--- src/rtl/snake_dir_if.sv ---
// Bus between the snake direction controller and its surroundings:
// raw buttons and game_over in, conditioned direction and tick out.
interface snake_dir_if;
   logic       btn_up;
   logic       btn_down;
   logic       btn_left;
   logic       btn_right;
   logic       game_over;
   logic [4:0] dir;
   logic       move_tick;
   logic [1:0] turn_pending;
   logic [3:0] btn_level;

   modport master (
      output btn_up, btn_down, btn_left, btn_right, game_over,
      input  dir, move_tick, turn_pending, btn_level
   );

   modport slave (
      input  btn_up, btn_down, btn_left, btn_right, game_over,
      output dir, move_tick, turn_pending, btn_level
   );
endinterface

--- src/rtl/snake_dir_ctrl.sv ---
// Snake input conditioning: button sync/debounce, turn legality filter,
// two-deep turn queue and periodic move_tick generation.
module snake_dir_ctrl #(
   parameter int DEBOUNCE_CYCLES = 500000,
   parameter int TICK_CYCLES     = 2097152
) (
   input  logic       board_clk,
   input  logic       reset,
   snake_dir_if.slave bus
);
   localparam int DW = $clog2(DEBOUNCE_CYCLES + 1);
   localparam int TW = (TICK_CYCLES > 1) ? $clog2(TICK_CYCLES) : 1;
   localparam logic [DW-1:0] DEB_LAST  = DW'(DEBOUNCE_CYCLES - 1);
   localparam logic [DW-1:0] DEB_ONE   = DW'(1'b1);
   localparam logic [TW-1:0] TICK_LAST = TW'(TICK_CYCLES - 1);
   localparam logic [TW-1:0] TICK_ONE  = TW'(1'b1);
   localparam logic [4:0] DIR_INI   = 5'b00001;
   localparam logic [4:0] DIR_UP    = 5'b00010;
   localparam logic [4:0] DIR_DOWN  = 5'b00100;
   localparam logic [4:0] DIR_LEFT  = 5'b01000;
   localparam logic [4:0] DIR_RIGHT = 5'b10000;

   typedef enum logic [0:0] {ST_INI = 1'b0, ST_RUN = 1'b1} state_t;

   function automatic logic [4:0] opposite_dir(input logic [4:0] d);
      case (d)
         DIR_UP:    return DIR_DOWN;
         DIR_DOWN:  return DIR_UP;
         DIR_LEFT:  return DIR_RIGHT;
         DIR_RIGHT: return DIR_LEFT;
         default:   return DIR_INI;
      endcase
   endfunction

   logic [3:0]         raw_s, sync1_r, sync2_r, level_r, level_d_r, rise_s;
   logic [3:0][DW-1:0] deb_cnt_r;
   state_t             state_r, state_nx_s;
   logic [4:0]         dir_r, dir_nx_s, q0_r, q0_nx_s, q1_r, q1_nx_s;
   logic [4:0]         press_dir_s, ref_dir_s;
   logic               press_valid_s, legal_s;
   logic [TW-1:0]      tick_r, tick_nx_s;
   logic               move_tick_r, move_tick_nx_s;
   logic [1:0]         pending_r, pending_nx_s, fill_s;
   logic               wrap_s, deq_s, enq_s;

   assign raw_s  = {bus.btn_right, bus.btn_left, bus.btn_down, bus.btn_up};
   assign rise_s = level_r & ~level_d_r;

   // Two-flop synchronisers and per-button debounce counters
   always_ff @(posedge board_clk or posedge reset) begin
      if (reset) begin
         sync1_r   <= 4'b0000;
         sync2_r   <= 4'b0000;
         level_r   <= 4'b0000;
         level_d_r <= 4'b0000;
         deb_cnt_r <= {(4 * DW){1'b0}};
      end else begin
         sync1_r   <= raw_s;
         sync2_r   <= sync1_r;
         level_d_r <= level_r;
         for (int i = 0; i < 4; i++) begin
            if (sync2_r[i] != level_r[i]) begin
               if (deb_cnt_r[i] == DEB_LAST) begin
                  level_r[i]   <= ~level_r[i];
                  deb_cnt_r[i] <= {DW{1'b0}};
               end else begin
                  deb_cnt_r[i] <= deb_cnt_r[i] + DEB_ONE;
               end
            end else begin
               deb_cnt_r[i] <= {DW{1'b0}};
            end
         end
      end
   end

   // Press priority UP > DOWN > LEFT > RIGHT and legality against the reference direction
   always_comb begin
      press_valid_s = 1'b1;
      if (rise_s[0]) begin
         press_dir_s = DIR_UP;
      end else if (rise_s[1]) begin
         press_dir_s = DIR_DOWN;
      end else if (rise_s[2]) begin
         press_dir_s = DIR_LEFT;
      end else if (rise_s[3]) begin
         press_dir_s = DIR_RIGHT;
      end else begin
         press_dir_s   = DIR_INI;
         press_valid_s = 1'b0;
      end
      case (pending_r)
         2'd1:    ref_dir_s = q0_r;
         2'd2:    ref_dir_s = q1_r;
         default: ref_dir_s = dir_r;
      endcase
      legal_s = press_valid_s && (press_dir_s != ref_dir_s)
                && (press_dir_s != opposite_dir(ref_dir_s));
   end

   // FSM state register
   always_ff @(posedge board_clk or posedge reset) begin
      if (reset) begin
         state_r <= ST_INI;
      end else begin
         state_r <= state_nx_s;
      end
   end

   // FSM next state: game_over always wins
   always_comb begin
      state_nx_s = state_r;
      case (state_r)
         ST_INI: begin
            if (bus.game_over) begin
               state_nx_s = ST_INI;
            end else if (press_valid_s) begin
               state_nx_s = ST_RUN;
            end else begin
               state_nx_s = ST_INI;
            end
         end
         ST_RUN: begin
            if (bus.game_over) begin
               state_nx_s = ST_INI;
            end else begin
               state_nx_s = ST_RUN;
            end
         end
         default: state_nx_s = ST_INI;
      endcase
   end

   // FSM outputs: next direction, queue contents and tick timer
   always_comb begin
      dir_nx_s       = dir_r;
      tick_nx_s      = tick_r;
      move_tick_nx_s = 1'b0;
      q0_nx_s        = q0_r;
      q1_nx_s        = q1_r;
      pending_nx_s   = pending_r;
      wrap_s         = 1'b0;
      deq_s          = 1'b0;
      enq_s          = 1'b0;
      fill_s         = pending_r;
      case (state_r)
         ST_INI: begin
            tick_nx_s    = {TW{1'b0}};
            pending_nx_s = 2'd0;
            if (bus.game_over) begin
               dir_nx_s = DIR_INI;
            end else if (press_valid_s) begin
               dir_nx_s = press_dir_s;
            end else begin
               dir_nx_s = DIR_INI;
            end
         end
         ST_RUN: begin
            if (bus.game_over) begin
               dir_nx_s     = DIR_INI;
               tick_nx_s    = {TW{1'b0}};
               pending_nx_s = 2'd0;
               q0_nx_s      = DIR_INI;
               q1_nx_s      = DIR_INI;
            end else begin
               wrap_s         = (tick_r == TICK_LAST);
               tick_nx_s      = wrap_s ? {TW{1'b0}} : tick_r + TICK_ONE;
               move_tick_nx_s = wrap_s;
               deq_s          = wrap_s && (pending_r != 2'd0);
               if (deq_s) begin
                  dir_nx_s = q0_r;
                  q0_nx_s  = q1_r;
               end else begin
                  dir_nx_s = dir_r;
               end
               // a dequeue on this edge frees a slot for a same-cycle press
               fill_s = pending_r - {1'b0, deq_s};
               enq_s  = legal_s && ((pending_r != 2'd2) || deq_s);
               if (enq_s) begin
                  if (fill_s == 2'd0) begin
                     q0_nx_s = press_dir_s;
                  end else begin
                     q1_nx_s = press_dir_s;
                  end
                  pending_nx_s = fill_s + 2'd1;
               end else begin
                  pending_nx_s = fill_s;
               end
            end
         end
         default: begin
            dir_nx_s     = DIR_INI;
            tick_nx_s    = {TW{1'b0}};
            pending_nx_s = 2'd0;
            q0_nx_s      = DIR_INI;
            q1_nx_s      = DIR_INI;
         end
      endcase
   end

   // Datapath registers
   always_ff @(posedge board_clk or posedge reset) begin
      if (reset) begin
         dir_r       <= DIR_INI;
         tick_r      <= {TW{1'b0}};
         move_tick_r <= 1'b0;
         q0_r        <= DIR_INI;
         q1_r        <= DIR_INI;
         pending_r   <= 2'd0;
      end else begin
         dir_r       <= dir_nx_s;
         tick_r      <= tick_nx_s;
         move_tick_r <= move_tick_nx_s;
         q0_r        <= q0_nx_s;
         q1_r        <= q1_nx_s;
         pending_r   <= pending_nx_s;
      end
   end

   assign bus.dir          = dir_r;
   assign bus.move_tick    = move_tick_r;
   assign bus.turn_pending = pending_r;
   assign bus.btn_level    = level_r;
endmodule

--- src/flat_wrapper.sv ---
// flat-port wrapper written by rule: the top's interface ports become plain ports
module snake_dir_ctrl_flat 
#(
   parameter int DEBOUNCE_CYCLES = 500000,
   parameter int TICK_CYCLES     = 2097152
)
  (board_clk, reset, bus_btn_up, bus_btn_down, bus_btn_left, bus_btn_right, bus_game_over, bus_dir, bus_move_tick, bus_turn_pending, bus_btn_level);
  snake_dir_if bus_i ();
  input  logic board_clk;
  input  logic reset;
  input wire logic [$bits(bus_i.btn_up)-1:0] bus_btn_up;
  input wire logic [$bits(bus_i.btn_down)-1:0] bus_btn_down;
  input wire logic [$bits(bus_i.btn_left)-1:0] bus_btn_left;
  input wire logic [$bits(bus_i.btn_right)-1:0] bus_btn_right;
  input wire logic [$bits(bus_i.game_over)-1:0] bus_game_over;
  output wire logic [$bits(bus_i.dir)-1:0] bus_dir;
  output wire logic [$bits(bus_i.move_tick)-1:0] bus_move_tick;
  output wire logic [$bits(bus_i.turn_pending)-1:0] bus_turn_pending;
  output wire logic [$bits(bus_i.btn_level)-1:0] bus_btn_level;
  assign bus_i.btn_up = bus_btn_up;
  assign bus_i.btn_down = bus_btn_down;
  assign bus_i.btn_left = bus_btn_left;
  assign bus_i.btn_right = bus_btn_right;
  assign bus_i.game_over = bus_game_over;
  assign bus_dir = bus_i.dir;
  assign bus_move_tick = bus_i.move_tick;
  assign bus_turn_pending = bus_i.turn_pending;
  assign bus_btn_level = bus_i.btn_level;
  snake_dir_ctrl #(.DEBOUNCE_CYCLES(DEBOUNCE_CYCLES), .TICK_CYCLES(TICK_CYCLES)) u_core (.board_clk(board_clk), .reset(reset), .bus(bus_i));
endmodule
--- config.mk ---
export PLATFORM = ihp-sg13g2
export DESIGN_NAME = snake_dir_ctrl_flat
export DESIGN_NICKNAME = d
export VERILOG_FILES = /design/src/rtl/snake_dir_if.sv /design/src/rtl/snake_dir_ctrl.sv /design/src/flat_wrapper.sv
export SDC_FILE = /design/constraint.sdc
export NUM_CORES = 1
export LEC_CHECK = 0
export ABC_CLOCK_PERIOD_IN_PS = 3800
export BUFFER_PORTS_ARGS = -buffer_cell sg13g2_buf_2
export CAP_MARGIN = 40
export CORE_ASPECT_RATIO = 1.2
export CORE_UTILIZATION = 50
export DETAILED_ROUTE_END_ITERATION = 16
export GPL_TIMING_DRIVEN = 1
export PLACE_DENSITY_LB_ADDON = 0.2
export REMOVE_ABC_BUFFERS = 1
export SLEW_MARGIN = 10
export SYNTH_ARGS = -nofsm -noshare
export SYNTH_HDL_FRONTEND = slang
export SYNTH_SLANG_ARGS = --single-unit
--- constraint.sdc ---
create_clock -name board_clk -period 3.8 [get_ports board_clk]
set_input_delay 0.38 -clock board_clk [delete_from_list [all_inputs] [get_ports board_clk]]
set_output_delay 0.38 -clock board_clk [all_outputs]
set_load 0.005 [all_outputs]
==> flow_summary.yaml, run 1 <==
synthesis:
  synth_compound_area_frac: 0.02697
  synth_top_cell_by_area: "dfrbpq_1"
  synthMostInstantiatedCell: "dfrbpq_1"
  synthSimpleGateAreaFrac: 0.2246
  synth_area_sq_mm: 0.01197
  synth_xor_area_frac: 0.1164
  synth-seq-area-share: 0.5403
  synth_comb_area_leader: "simple AND/OR/NAND/NOR gates"
  synth_mux_area_frac: 0.04426
  yosysUniqueCellTypes: 38
  postSynthAreaPerCell_sq_um: 18.05
  syn_inst: 663
  synth-main-ff-cell: "dfrbpq_1"
  ys_top_cells_by_count: "dfrbpq_1 (132), nor2_1 (129), xnor2_1 (50)"
  ys_ff_latch: 132
  netlist_top_cells_area: "dfrbpq_1 (54%), nor2_1 (7.8%), xnor2_1 (6.1%), xor2_1 (5.6%), mux2_1 (4.1%)"
  yosysTopAreaCellShare: 0.5403
  ys_warn_count: 1
setup_path:
  end_kind: "register"
  cp.required_ns: 4.05
  cp.arrival_ns: 2.49
  crit_path_start_kind: "register"
  worstSetupPathType: "reg -> reg"
  ff2ff_path_depth: 7
  critPathMaxFanout: 8
  r2r_setup_slack_ns: 1.55
drt:
  vias: 4526
  post-route-drc-count: 0
  antenna_left: 0
  drt_iter0_markers: 188
  dr.pass1.iters: 4
  wl_per_cell_um: 23.21
  wl_um: 16990
  vias_per_cell: 6.183
timing:
  drv_fanout: 1
  relSlewSlack: 0.8213
  drv_slew: 0
  hold_viol: 0
  rsz0062_at_grt: "false"
  clock.fmax_ghz: 0.4453
  fin_crit_ns: 2.246
  timing.setup.tns_ns: 0
  min_period_over_period: 0.5910
  tightestPinTransition_ns: 0.4481
  skew_ns: 0.006870
  hold_ws_ns: 0.1025
  fin_ws_ns: 1.554
  finalSetupViolCount: 0
placement:
  hpwl_um: 11970
  io_buffers: 18
  pre_cts_ws_ns: 1.646
  place.gp.congestion: 0.4634
  placed_cell_area_sq_mm: 0.01197
cells_and_area:
  regArea_sq_mm: 0.006467
  syn_to_final_growth_pct: 12.76
  multi_input_area_sq_mm: 0.004935
  fillers: 1205
  n_antenna_cell: 0
  nets: 737
  final_cell_area_sq_mm: 0.01350
  drive_gt1_frac: 0.1066
cts:
  insertion_delay_ns: 0.37
  cts_sinks: 132
  cts_buffers: 49
  postCtsSetupRepairBufs: 0
  clk_transition_reported_paths_ns: 0.02
  cts_tree: "built"
  cts_buffer_depth: 3
  cts_hold_buffers: 0
  root_buffer: "buf_8"
  htreeDepth: 5
  cts_resized: 0
power_and_ir_drop:
  vdd_drop_max_mv: 4.092
  power_leakage_nw: 702.7
  powerDensity_mw_per_mm2: 273.7
  power.total_mw: 3.694
global_route:
  antenna_found_initial: 0
  grt_pass1_wl_um: 28410
  overflow: 0
  grt_max_degree: 17
  grt_use_total: 0.06661
  grt_pass1_vias: 4646
run_status:
  outcome: "finished with violations"
  violations: "max-fanout violations"
die:
  rows: 44
  initial_core_util: 0.5117
  die_w_um: 176.2
  well_tap_count: 0
  io_pins: 19
  die_y_um: 204.5
  core-area_sq_mm: 0.02339
  die_area_sq_mm: 0.03604
flow_run:
  maxCapViolCount: 0
worst_hold_path:
  hold_class: "in -> reg"
  hold_depth: 1
[per-layer routing]
layer | vias to the layer above | routed length [um] | global-route usage
Metal1 | 2433 | - | -
Metal2 | 2026 | 10300 | 0.1860
Metal3 | 67 | 6385 | 0.09092
Metal4 | 0 | 305 | 0.0001248
Metal5 | - | 0 | 0
[worst max-delay path, stage by stage (launching register included)]
cell	delay (ns)
dfrbpq_1	0.22
nand4_1	0.23
nor4_2	0.34
nand4_1	0.40
a21oi_2	0.15
nand4_1	0.42
a221oi_1	0.25
or3_1	0.13
[final cells by class]
type / count / share of cell area
clock buffer: 49 / 0.1114
clock inverter: 4 / 0.001613
inverter: 25 / 0.01022
multi-input combinational: 467 / 0.3656
sequential: 132 / 0.4791
timing repair buffer: 55 / 0.03199
[logic make-up (layout without fill, tap and decap cells)]
logic type	count (synthesis)	after routing
AND/OR/NAND/NOR	309	309
multiplexers	29	29
XOR/XNOR	96	96
flip-flops	132	132
buffers and inverters	64	133
AO/OA/AOI/OAI	33	33
[path summary, 6_finish.rpt]
kind / endpoint / start
worst max-delay path: u_core.q0_r[4]$_DFFE_PP0P_ / u_core.tick_r[2]$_DFF_PP0_
worst max register to register: u_core.q0_r[4]$_DFFE_PP0P_ / u_core.tick_r[2]$_DFF_PP0_
min in group asynchronous: u_core.level_d_r[3]$_DFF_PP0_ / reset
worst min register to register: u_core.sync2_r[0]$_DFF_PP0_ / u_core.sync1_r[0]$_DFF_PP0_
max in group asynchronous: u_core.deb_cnt_r[61]$_DFF_PP0_ / reset
worst min-delay path: u_core.sync1_r[3]$_DFF_PP0_ / bus_btn_right
[per-stage QoR]
step	util	instances
after floorplan	-	624
after global placement	0.5118	679
after detailed placement	0.5118	679
after CTS	0.5770	732
after global routing	0.5770	732
final	0.5770	732
[registers in the layout, summed over array words and instances, names as in the netlist]
| name | flops |
|---|---|
| u_core.q0_r | 5 |
| u_core.sync2_r | 4 |
| u_core.bus.move_tick | 1 |
| u_core.bus.dir | 5 |
| u_core.deb_cnt_r | 76 |
| u_core.state_r | 1 |
| u_core.bus.btn_level | 4 |
| u_core.q1_r | 5 |
| u_core.bus.turn_pending | 2 |
| u_core.level_d_r | 4 |
| u_core.sync1_r | 4 |
| u_core.tick_r | 21 |
[power breakdown]
part | total, mW | internal [mW] | switching, mW
sequential | 1.90 | 1.89 | 0.00872
combinational | 0.0472 | 0.0147 | 0.0324
clock | 1.75 | 1.25 | 0.498
total | 3.69 | 3.15 | 0.540
[placed cells by master (no fill, tap or decap), types with 18 or more instances in the layout]
cell type	netlist	routed
buf_2	2	18
mux2_1	27	27
and2_1	18	18
xor2_1	46	46
nor2_1	129	129
buf_1	26	37
inv_1	24	28
nand4_1	18	18
buf_8	7	33
nand3_1	29	29
nand2_1	45	45
dfrbpq_1	132	132
xnor2_1	50	50
(Power assumes the default switching activity.)
==> run 2: changes to the inputs <==
--- a/config.mk
+++ b/config.mk
@@ -5,7 +5,7 @@
 export SDC_FILE = /design/constraint.sdc
 export NUM_CORES = 1
 export LEC_CHECK = 0
-export ABC_CLOCK_PERIOD_IN_PS = 3800
+export ABC_CLOCK_PERIOD_IN_PS = 1900
 export BUFFER_PORTS_ARGS = -buffer_cell sg13g2_buf_2
 export CAP_MARGIN = 40
 export CORE_ASPECT_RATIO = 1.2
==> constraint.sdc (replaced) <==
create_clock -name board_clk -period 1.9 [get_ports board_clk]
set_input_delay 0.19 -clock board_clk [delete_from_list [all_inputs] [get_ports board_clk]]
set_output_delay 0.19 -clock board_clk [all_outputs]
set_load 0.005 [all_outputs]
==> run 2 against run 1 <==
The run still ends with max-fanout violations unresolved. Fmax up 29%. Count of clock-buffer cells in the layout is the same. Flip-flop and latch count did not move. Clock skew about the same. Via count up 1.9%. Non-clock buffer count increased by 18. Critical path depth increased by 1. Cell count grew 2.5%. Largest power group unchanged.
==> flow_summary.yaml, run 2 (synthesis results as in run 1) <==
placement:
  hpwl_um: 12150
  placed_cell_area_sq_mm: 0.01206
  place.gp.congestion: 0.4643
  io_buffers: 18
global_route:
  grt_max_degree: 17
  grt_use_total: 0.06779
  overflow: 0
  grt_pass1_vias: 4693
  antenna_found_initial: 0
  grt_pass1_wl_um: 28900
setup_path:
  critPathMaxFanout: 7
  slowest_delay_ns: 0.27
  crit_cells: 8
  cp_num_buf_inv: 1
  cp.arrival_ns: 1.99
  ff2ff_path_depth: 8
  cp_slowest_cell: "or3_2"
  crit_path_start_kind: "register"
  end_kind: "register"
  cp.required_ns: 2.14
  cp_cell_sequence: "nand4_1, or3_2, nor3_2, nor2b_2, buf_2, mux2_1, nor2_1, nor3_1"
  worstSetupPathType: "reg -> reg"
  crit_family: "simple AND/OR/NAND/NOR gates"
cts:
  cts_buffers: 49
  root_buffer: "buf_8"
  cts_buffer_depth: 3
  htreeDepth: 5
  cts_sinks: 132
  cts_tree: "built"
  insertion_delay_ns: 0.36
  clk_transition_reported_paths_ns: 0.02
  cts_resized: 0
drt:
  vias: 4614
  dr.pass1.iters: 4
  wl_um: 17280
  drt_iter0_markers: 236
  wl_per_cell_um: 23.04
  post-route-drc-count: 0
  vias_per_cell: 6.152
  antenna_left: 0
power_and_ir_drop:
  p_sw_mw: 1.082
  p_sw_frac: 0.1463
  combinationalPowerShare: 0.014
  pwr-share-seq: 0.514
  powerDensity_mw_per_mm2: 540.5
  intPower_mw: 6.313
  vdd_drop_max_mv: 7.033
  clkPwrFrac: 0.472
  power_leakage_nw: 695.0
die:
  io_pins: 19
  rows: 44
  die_area_sq_mm: 0.03604
  well_tap_count: 0
  core-area_sq_mm: 0.02339
  die_w_um: 176.2
  initial_core_util: 0.5117
  die_y_um: 204.5
timing:
  clock.fmax_ghz: 0.5724
  rsz0062_at_grt: "false"
  min_period_over_period: 0.9195
  relSlewSlack: 0.8852
  drv_slew: 0
  drv_fanout: 1
  skew_ns: 0.007047
  timing.setup.tns_ns: 0
  hold_viol: 0
  finalSetupViolCount: 0
  fin_crit_ns: 1.747
  tightestPinTransition_ns: 0.2878
cells_and_area:
  fillers: 1198
  final_common_cell: "dfrbpq_1"
  n_antenna_cell: 0
  reg.largest.list: "u_core.deb_cnt_r (76), u_core.tick_r (21)"
  final_cell_area_sq_mm: 0.01368
  largest_reg_flops: 76
  mostFrequentLayoutCells: "dfrbpq_1 (132), nor2_1 (129), xnor2_1 (50)"
  syn_to_final_growth_pct: 14.32
  drive_gt1_frac: 0.1080
  top_register: "u_core.deb_cnt_r"
  utilization: 0.5850
  nets: 755
run_status:
  violations: "max-fanout violations"
  outcome: "finished with violations"
flow_run:
  maxCapViolCount: 0
worst_hold_path:
  hold_class: "in -> async"
[run 2: power groups by stage]
stage	combinational, mW	clock [mW]	sequential (mW)
after floorplan	0.0602	0	3.84
after global placement	0.0948	0	3.82
after detailed placement	0.0975	0	3.83
after CTS	0.105	3.54	3.80
after global routing	0.116	3.68	3.80
final	0.103	3.49	3.80
[run 2: metrics by stage]
step / hold slack (ns) / power (mW) / setup slack [ns] / instances
finish: 0.1506 / 7.396 / 0.1529 / 750
global route: 0.1499 / 7.597 / 0.03825 / 750
CTS: 0.1367 / 7.441 / 0.04903 / 749
detailed placement: 0.1842 / 3.924 / 0.06407 / 691
global placement: 0.1840 / 3.920 / 0.1350 / 691
floorplan: 0.1836 / 3.901 / -0.7536 / 624
[run 2: what timing repair did]
action / CTS / global route
hold buffers: 5 / 0
hold endpoints to repair: 6 / 0
setup endpoints to repair: 0 / 5
setup buffers: 0 / 1
[run 2: area by class of cell]
class                   count  area [sq um]  share of cell area
clock buffers              49          1504              0.1099
clock inverters             4         21.77            0.001591
inverters                  25         137.9             0.01008
multi-input cells         467          4935              0.3606
flip-flops and latches    132          6467              0.4726
repair buffers             73         618.7             0.04521
[run 2: final timing paths]
kind / from / to / slack, ns
worst min-delay path: reset / u_core.deb_cnt_r[3]$_DFF_PP0_ / 0.15
max in group asynchronous: reset / u_core.q0_r[4]$_DFFE_PP0P_ / 1.19
worst max-delay path: u_core.tick_r[5]$_DFF_PP0_ / u_core.bus.dir[4]$_DFFE_PP0P_ / 0.15
min in group board_clk: u_core.sync1_r[1]$_DFF_PP0_ / u_core.sync2_r[1]$_DFF_PP0_ / 0.19
worst max register to register: u_core.tick_r[5]$_DFF_PP0_ / u_core.bus.dir[4]$_DFFE_PP0P_ / 0.15
worst min register to register: u_core.sync1_r[1]$_DFF_PP0_ / u_core.sync2_r[1]$_DFF_PP0_ / 0.19
[run 2: metal layers]
layer | wire length [um] | GRT usage | vias up | part of all wire
Metal1 | - | - | 2465 | -
Metal2 | 10110 | 0.1823 | 2082 | 0.59
Metal3 | 6725 | 0.09691 | 65 | 0.39
Metal4 | 437 | 0.001497 | 2 | 0.025
Metal5 | 1 | 0 | - | 0.000058
